### config.mk
export PLATFORM = ihp-sg13g2
export DESIGN_NAME = sr_latch
export DESIGN_NICKNAME = d
export VERILOG_FILES = /design/src/rtl/sr_pkg.sv /design/src/rtl/sr_cell.sv /design/src/rtl/sr_latch.sv
export SDC_FILE = /design/constraint.sdc
export NUM_CORES = 1
export LEC_CHECK = 0
export BUFFER_PORTS_ARGS = -buffer_cell sg13g2_buf_2
export CAP_MARGIN = 0
export CELL_PAD_IN_SITES_DETAIL_PLACEMENT = 1
export CELL_PAD_IN_SITES_GLOBAL_PLACEMENT = 2
export CORE_AREA = 20 20 83 86
export DETAILED_ROUTE_END_ITERATION = 7
export DIE_AREA = 0 0 103 106
export GPL_TIMING_DRIVEN = 0
export PLACE_DENSITY_LB_ADDON = 0.1
export SLEW_MARGIN = 30
export SYNTH_ARGS = -nofsm -noshare
export SYNTH_HDL_FRONTEND = slang
export SYNTH_SLANG_ARGS = --single-unit
### constraint.sdc
create_clock -name clk -period 1.04 [get_ports clk]
set_input_delay 0.156 -clock clk [delete_from_list [all_inputs] [get_ports clk]]
set_output_delay 0.156 -clock clk [all_outputs]
set_load 0.005 [all_outputs]
### src/rtl/sr_pkg.sv
// Shared policy constants and request decoding for the set/reset flag storage.
package sr_pkg;

   localparam int CONF_HOLD = 0;
   localparam int CONF_RST  = 1;
   localparam int CONF_SET  = 2;

   // {s, r} request as seen by one lane while enabled
   typedef enum logic [1:0] {
      REQ_HOLD = 2'b00,
      REQ_RST  = 2'b01,
      REQ_SET  = 2'b10,
      REQ_BOTH = 2'b11
   } sr_req_e;

   // Next q for a simultaneous set/reset; unknown policies fall back to hold
   function automatic logic resolve_conflict(input int policy, input logic q_cur);
      logic q_res;
      case (policy)
         CONF_RST: q_res = 1'b0;
         CONF_SET: q_res = 1'b1;
         default:  q_res = q_cur;
      endcase
      return q_res;
   endfunction

endpackage

### src/rtl/sr_cell.sv
// One SR lane: state register plus enable-gated next-state logic.
module sr_cell
   import sr_pkg::*;
#(
   parameter int   CONFLICT_P = CONF_HOLD,
   parameter logic RST_VAL    = 1'b0
) (
   input  logic clk,
   input  logic rst,
   input  logic s,
   input  logic r,
   input  logic en,
   output logic q,
   output logic conflict
);

   logic    q_nxt;
   sr_req_e req;

   always_ff @(posedge clk or posedge rst) begin
      if (rst) q <= RST_VAL;
      else     q <= q_nxt;
   end

   // s/r are only decoded under en, so unknowns on them cannot reach q while disabled
   always_comb begin
      q_nxt    = q;
      conflict = 1'b0;
      req      = REQ_HOLD;
      if (en) begin
         req = sr_req_e'({s, r});
         case (req)
            REQ_SET:  q_nxt = 1'b1;
            REQ_RST:  q_nxt = 1'b0;
            REQ_BOTH: begin
               q_nxt    = resolve_conflict(CONFLICT_P, q);
               conflict = 1'b1;
            end
            default:  q_nxt = q;
         endcase
      end
   end

endmodule

### src/rtl/sr_latch.sv
// WIDTH-lane clocked SR flag register with complementary outputs and sticky conflict flag.
module sr_latch
   import sr_pkg::*;
#(
   parameter int unsigned      WIDTH      = 1,
   parameter int               CONFLICT_P = CONF_HOLD,
   parameter logic [WIDTH-1:0] RST_VAL    = '0
) (
   input  logic             clk,
   input  logic             rst,
   input  logic [WIDTH-1:0] s,
   input  logic [WIDTH-1:0] r,
   input  logic             en,
   output logic [WIDTH-1:0] q,
   output logic [WIDTH-1:0] qb,
   output logic             err
);

   logic [WIDTH-1:0] conflict;

   for (genvar i = 0; i < int'(WIDTH); i++) begin : gen_lane
      sr_cell #(
         .CONFLICT_P (CONFLICT_P),
         .RST_VAL    (RST_VAL[i])
      ) u_cell (
         .clk      (clk),
         .rst      (rst),
         .s        (s[i]),
         .r        (r[i]),
         .en       (en),
         .q        (q[i]),
         .conflict (conflict[i])
      );
   end

   // Sticky until reset; conflict is already gated by en inside each lane
   always_ff @(posedge clk or posedge rst) begin
      if (rst)            err <= 1'b0;
      else if (|conflict) err <= 1'b1;
   end

   // Pure inverter on the q flops, so q==qb can never be observed
   assign qb = ~q;

endmodule

# Word level (Yosys, flattened, before mapping)
# Cells that the tools add are included.
# W data, S select, Z words.
dict set report classes {
  n_reduce_logical 2
  n_mux 3
  eq_ne 3
  n_bitwise 1
}
# op count
set ops {}
lappend ops {{$eq A2 B2 Y1 const B} 2}
lappend ops {{$eq A2 B1 Y1 const B} 1}
lappend ops {{$mux W1} 2}
lappend ops {{$pmux W1 S2} 1}
lappend ops {{$reduce_and A2 Y1} 1}
lappend ops {{$reduce_bool A2 Y1} 1}
lappend ops {{$not A1 Y1} 1}
dict set report word_totals {
  out_inout_bits 3
  register_bits 2
}

# Longest topological paths before layout
dict set report depth {
  ltp_word 3
  ltp_mapped 3
  ltp_nobuf 3
}

# Modules after synthesis
# A second synthesis with hierarchy kept.
dict set report unflattened {
  cells_unflattened 12
  area_unflattened_um2 185.1
}
# module instances seq_area_each_um2 area_per_inst_um2 cells_per_inst
set modules_own_cells {}
lappend modules_own_cells {sr_cell 1 49.0 116.1 8}
lappend modules_own_cells {sr_latch 1 49.0 68.9 4}

# Least setup slack after synthesis
# Ideal clock, no wire load.
dict set report synth_timing {
  path_kind {register to register}
  start {register, netlist name gen_lane[0].u_cell.q}
  end {register gen_lane[0].u_cell.q}
  arrival_time_ns 0.299
  setup_slack_ns 0.620
  setup_time_ns 0.121
  period_less_slack_ns 0.420
  path_buffers 0
  required_ns 0.919
  stages_incl_launch_ff 3
  cell_sequence {dfrbpq_1 inv_1 a21oi_2}
}
# item line_no
set synth_lines {}
lappend synth_lines {{end signal: assignment} sr_cell.sv:22} ;# else q <= q_nxt;
lappend synth_lines {{end: declaration} sr_cell.sv:13} ;# output logic q,

# Worst setup path in the final report
dict set report layout_timing {
  start {register gen_lane[0].u_cell.q}
  end {output qb}
}
dict set report layout_between {
  elab_chain_cells 1
}
# item line_no
set layout_rtl {}
lappend layout_rtl {{$not A1 Y1} sr_latch.sv:43} ;# assign qb = ~q;
lappend layout_rtl {{end: declaration} sr_latch.sv:15} ;# output logic [WIDTH-1:0] qb,
# Every way passes these cells.

==> impl_metrics.xml <==
<?xml version="1.0" encoding="UTF-8"?>
<metrics>
  <group name="cts">
    <metric name="insertion_delay_of_the_later_clocked_pin_in_the_worst_skew_pair" unit="ps">130</metric>
    <metric name="tritoncts" unit="">built</metric>
    <metric name="cts_buffer_depth" unit="">2</metric>
    <metric name="cts_buffers" unit="">3</metric>
    <metric name="ctsResizeCount" unit="">0</metric>
    <metric name="post_cts_hold_buffer_count" unit="">0</metric>
    <metric name="cts_setup_buffers" unit="">0</metric>
    <metric name="cts.root.buffer_cell" unit="">sg13g2_buf_2</metric>
    <metric name="ctsHtreeMaxLevel" unit="">1</metric>
    <metric name="clock_sink_count" unit="">2</metric>
    <metric name="clock_pin_transition_on_the_worst_setup_and_hold_timing_paths" unit="ps">20</metric>
  </group>
  <group name="critical_path">
    <metric name="ff2ff_path_depth" unit="">2</metric>
    <metric name="rrSetupSlack" unit="ps">580</metric>
    <metric name="critical_path_peak_fanout" unit="">3</metric>
    <metric name="startpoint_type" unit="">register</metric>
    <metric name="worst-endpoint-required" unit="ps">880</metric>
    <metric name="end_kind" unit="">output port</metric>
    <metric name="critPathArrivalTime" unit="ps">480</metric>
    <metric name="rr_startpoint" unit="">gen_lane[0].u_cell.q</metric>
    <metric name="timing.setup.critical_path_class" unit="">reg2out</metric>
    <metric name="timing.rr.end" unit="">gen_lane[0].u_cell.q</metric>
  </group>
  <group name="synth">
    <metric name="synth_area" unit="um^2">176.0</metric>
    <metric name="muxShareOfSynthArea" unit="">0</metric>
    <metric name="ys_ff_latch" unit="">2</metric>
    <metric name="main_combinational_cell_family_by_area_after_synthesis" unit="">simple AND/OR/NAND/NOR gates</metric>
    <metric name="synth_simple_gate_area_share" unit="">0.2165</metric>
    <metric name="post_synth_xor_area_fraction" unit="">0</metric>
    <metric name="syn-instance-count" unit="">10</metric>
    <metric name="synth_seq_area_share" unit="">0.5567</metric>
    <metric name="number_of_unique_standard_cell_types_used_by_synthesis" unit="">6</metric>
    <metric name="synthesis.area_per_instance" unit="um^2">17.60</metric>
    <metric name="compound_cell_area_share_of_the_yosys_netlist" unit="">0.1649</metric>
    <metric name="ys_warn_count" unit="">1</metric>
    <metric name="mappedNetlistNets" unit="">15</metric>
  </group>
  <group name="power">
    <metric name="irDropWorstVdd" unit="uV">2070</metric>
    <metric name="switching_power" unit="mW">0.03983</metric>
    <metric name="internal_power_contribution" unit="mW">0.1727</metric>
    <metric name="power_frac_seq" unit="">0.504</metric>
    <metric name="switching_share" unit="">0.1872</metric>
    <metric name="power.combinational.fraction" unit="">0.115</metric>
    <metric name="clock_power_share" unit="">0.381</metric>
    <metric name="powerDensity" unit="nW/um^2">797.6</metric>
    <metric name="static_leakage" unit="nW">217.5</metric>
  </group>
  <group name="route">
    <metric name="detail_route.wl_per_cell" unit="um">28.40</metric>
    <metric name="dr_total_vias" unit="">100</metric>
    <metric name="route.antenna.remaining_nets" unit="">0</metric>
    <metric name="routed_wirelength" unit="um">568</metric>
    <metric name="post_drt_via_cell_ratio" unit="">5.000</metric>
    <metric name="dr_wl_metal4" unit="um">0</metric>
    <metric name="drt-metal2-wl" unit="um">131</metric>
    <metric name="drtIter0Drc" unit="">13</metric>
    <metric name="wl_metal3" unit="um">437</metric>
    <metric name="firstDrtPassIters" unit="">2</metric>
    <metric name="post-route-drc-count" unit="">0</metric>
  </group>
  <group name="floorplanning">
    <metric name="tap-cell-count" unit="">0</metric>
    <metric name="die-height" unit="um">106</metric>
    <metric name="die_x" unit="um">103</metric>
    <metric name="dieArea" unit="um^2">10920</metric>
    <metric name="core_region_area" unit="um^2">3774</metric>
    <metric name="initial_utilization" unit="">0.04663</metric>
    <metric name="floorplan.rows" unit="">16</metric>
    <metric name="top_level_i_o_count" unit="">8</metric>
  </group>
  <group name="place">
    <metric name="place.port_buffers" unit="">7</metric>
    <metric name="hpwl" unit="um">486.6</metric>
    <metric name="gp_congestion" unit="">0.4856</metric>
  </group>
  <group name="hold_path">
    <metric name="min_path_type" unit="">in2reg</metric>
    <metric name="hp-start" unit="">s</metric>
    <metric name="timing.hold.worst_path_depth" unit="">3</metric>
    <metric name="hold_end" unit="">gen_lane[0].u_cell.q</metric>
  </group>
  <group name="outcome">
    <metric name="outcome" unit="">finished clean</metric>
  </group>
  <group name="layout">
    <metric name="final_common_cell" unit="">sg13g2_buf_2</metric>
    <metric name="num_antenna_cells" unit="">0</metric>
    <metric name="final_net_count" unit="">27</metric>
    <metric name="mostFrequentLayoutCells" unit="">sg13g2_buf_2 (10), sg13g2_inv_1 (2), sg13g2_nand2b_1 (2), sg13g2_a21oi_2 (2), sg13g2_dfrbpq_1 (2)</metric>
    <metric name="area_delta_synth_final" unit="%">51.55</metric>
    <metric name="drive_above_1_share" unit="">0.6500</metric>
    <metric name="fillCellCount" unit="">301</metric>
  </group>
  <group name="timing">
    <metric name="finalCritPeriodShare" unit="">0.6099</metric>
    <metric name="finalClockSkew" unit="ps">0</metric>
    <metric name="fmax" unit="MHz">1576</metric>
    <metric name="worst_slew_margin" unit="">0.9563</metric>
    <metric name="final-max-slew-violation-count" unit="">0</metric>
    <metric name="tns" unit="ps">0</metric>
    <metric name="hold_viol" unit="">0</metric>
    <metric name="final.min_clock_period" unit="ps">634.3</metric>
    <metric name="fanout_violations" unit="">0</metric>
    <metric name="worstMarginPinSlew" unit="ps">109.5</metric>
    <metric name="setup_viol_count_final" unit="">0</metric>
    <metric name="worst_hold_slack" unit="ps">199.8</metric>
    <metric name="rsz0062_at_grt" unit="">no</metric>
  </group>
  <group name="job">
    <metric name="cap_violations" unit="">0</metric>
  </group>
  <group name="global_routing">
    <metric name="grt_overflow" unit="">0</metric>
    <metric name="grt_pass1_vias" unit="">136</metric>
    <metric name="antenna_found_initial" unit="">0</metric>
    <metric name="grt_pass1_wl" unit="um">864</metric>
    <metric name="grt.total_usage" unit="">0.009633</metric>
    <metric name="grt_max_degree" unit="">4</metric>
  </group>
</metrics>
[state kept, by name, summed over array words and instances (netlist names)]
signal,count
gen_lane.u_cell.q,1
err,1
[per-layer routing]
metal   vias up  part of all wire  track usage
Metal5        -                 0            0
Metal4        0                 0            0
Metal3        0              0.77      0.02469
Metal2       47              0.23      0.01149
Metal1       53                 -            -
[cells in the mapped netlist (all sizes together)]
cell type,number,share of area
a21oi,2,0.16
nand2b,2,0.10
nand3,1,0.052
nand2,1,0.062
inv,2,0.062
dfrbpq,2,0.56
[critical path, stage by stage (launching register included)]
cell and delay (ps):
sg13g2_dfrbpq_1 200, sg13g2_inv_1 60, sg13g2_buf_2 90
[how the worst max path moves through the flow]
stage | startpoint | endpoint | slack [ps] | cells past startpoint
2_1_floorplan | gen_lane[0].u_cell.q | gen_lane[0].u_cell.q | 620 | 2
6_report | gen_lane[0].u_cell.q | qb | 410 | 2
5_1_grt | gen_lane[0].u_cell.q | qb | 340 | 2
3_3_place_gp | r | gen_lane[0].u_cell.q | 500 | 3
4_1_cts | gen_lane[0].u_cell.q | qb | 390 | 2
3_5_place_dp | r | gen_lane[0].u_cell.q | 500 | 3
[per-stage QoR]
step | cells | power [mW] | utilization | instance area, um^2 | worst slack, ps
3_5_place_dp | 17 | 0.1328 | 0.06346 | 239.5 | 503.8
4_1_cts | 20 | 0.2165 | 0.07067 | 266.7 | 393.8
2_1_floorplan | 10 | 0.1161 | - | 176.0 | 619.9
3_3_place_gp | 17 | 0.1332 | 0.06346 | 239.5 | 504.2
6_report | 20 | 0.2127 | 0.07067 | 266.7 | 405.7
5_1_grt | 20 | 0.2277 | 0.07067 | 266.7 | 342.9
[power by group through the flow]
| stage | Clock, mW | Combinational, mW | Sequential, mW |
|---|---|---|---|
| 3_3_place_gp | 0 | 0.0253 | 0.108 |
| 3_5_place_dp | 0 | 0.0249 | 0.108 |
| 6_report | 0.0810 | 0.0245 | 0.107 |
| 4_1_cts | 0.0842 | 0.0250 | 0.107 |
| 2_1_floorplan | 0 | 0.00867 | 0.107 |
| 5_1_grt | 0.0914 | 0.0283 | 0.108 |
[logic make-up (layout without fill, tap and decap cells)]
| kind of cell | Yosys count | count (layout) |
|---|---|---|
| flops | 2 | 2 |
| buf+inv | 2 | 12 |
| compound gates | 2 | 2 |
| simple gates | 4 | 4 |
[final cells by class]
type | count | area (um^2) | area share
Inverter | 2 | 10.89 | 0.04082
Timing Repair Buffer | 7 | 63.50 | 0.2381
Multi-Input combinational cell | 6 | 67.13 | 0.2517
Clock buffer | 3 | 27.22 | 0.1020
Sequential cell | 2 | 97.98 | 0.3673
Note: power is estimated with default switching activity, not from simulation.
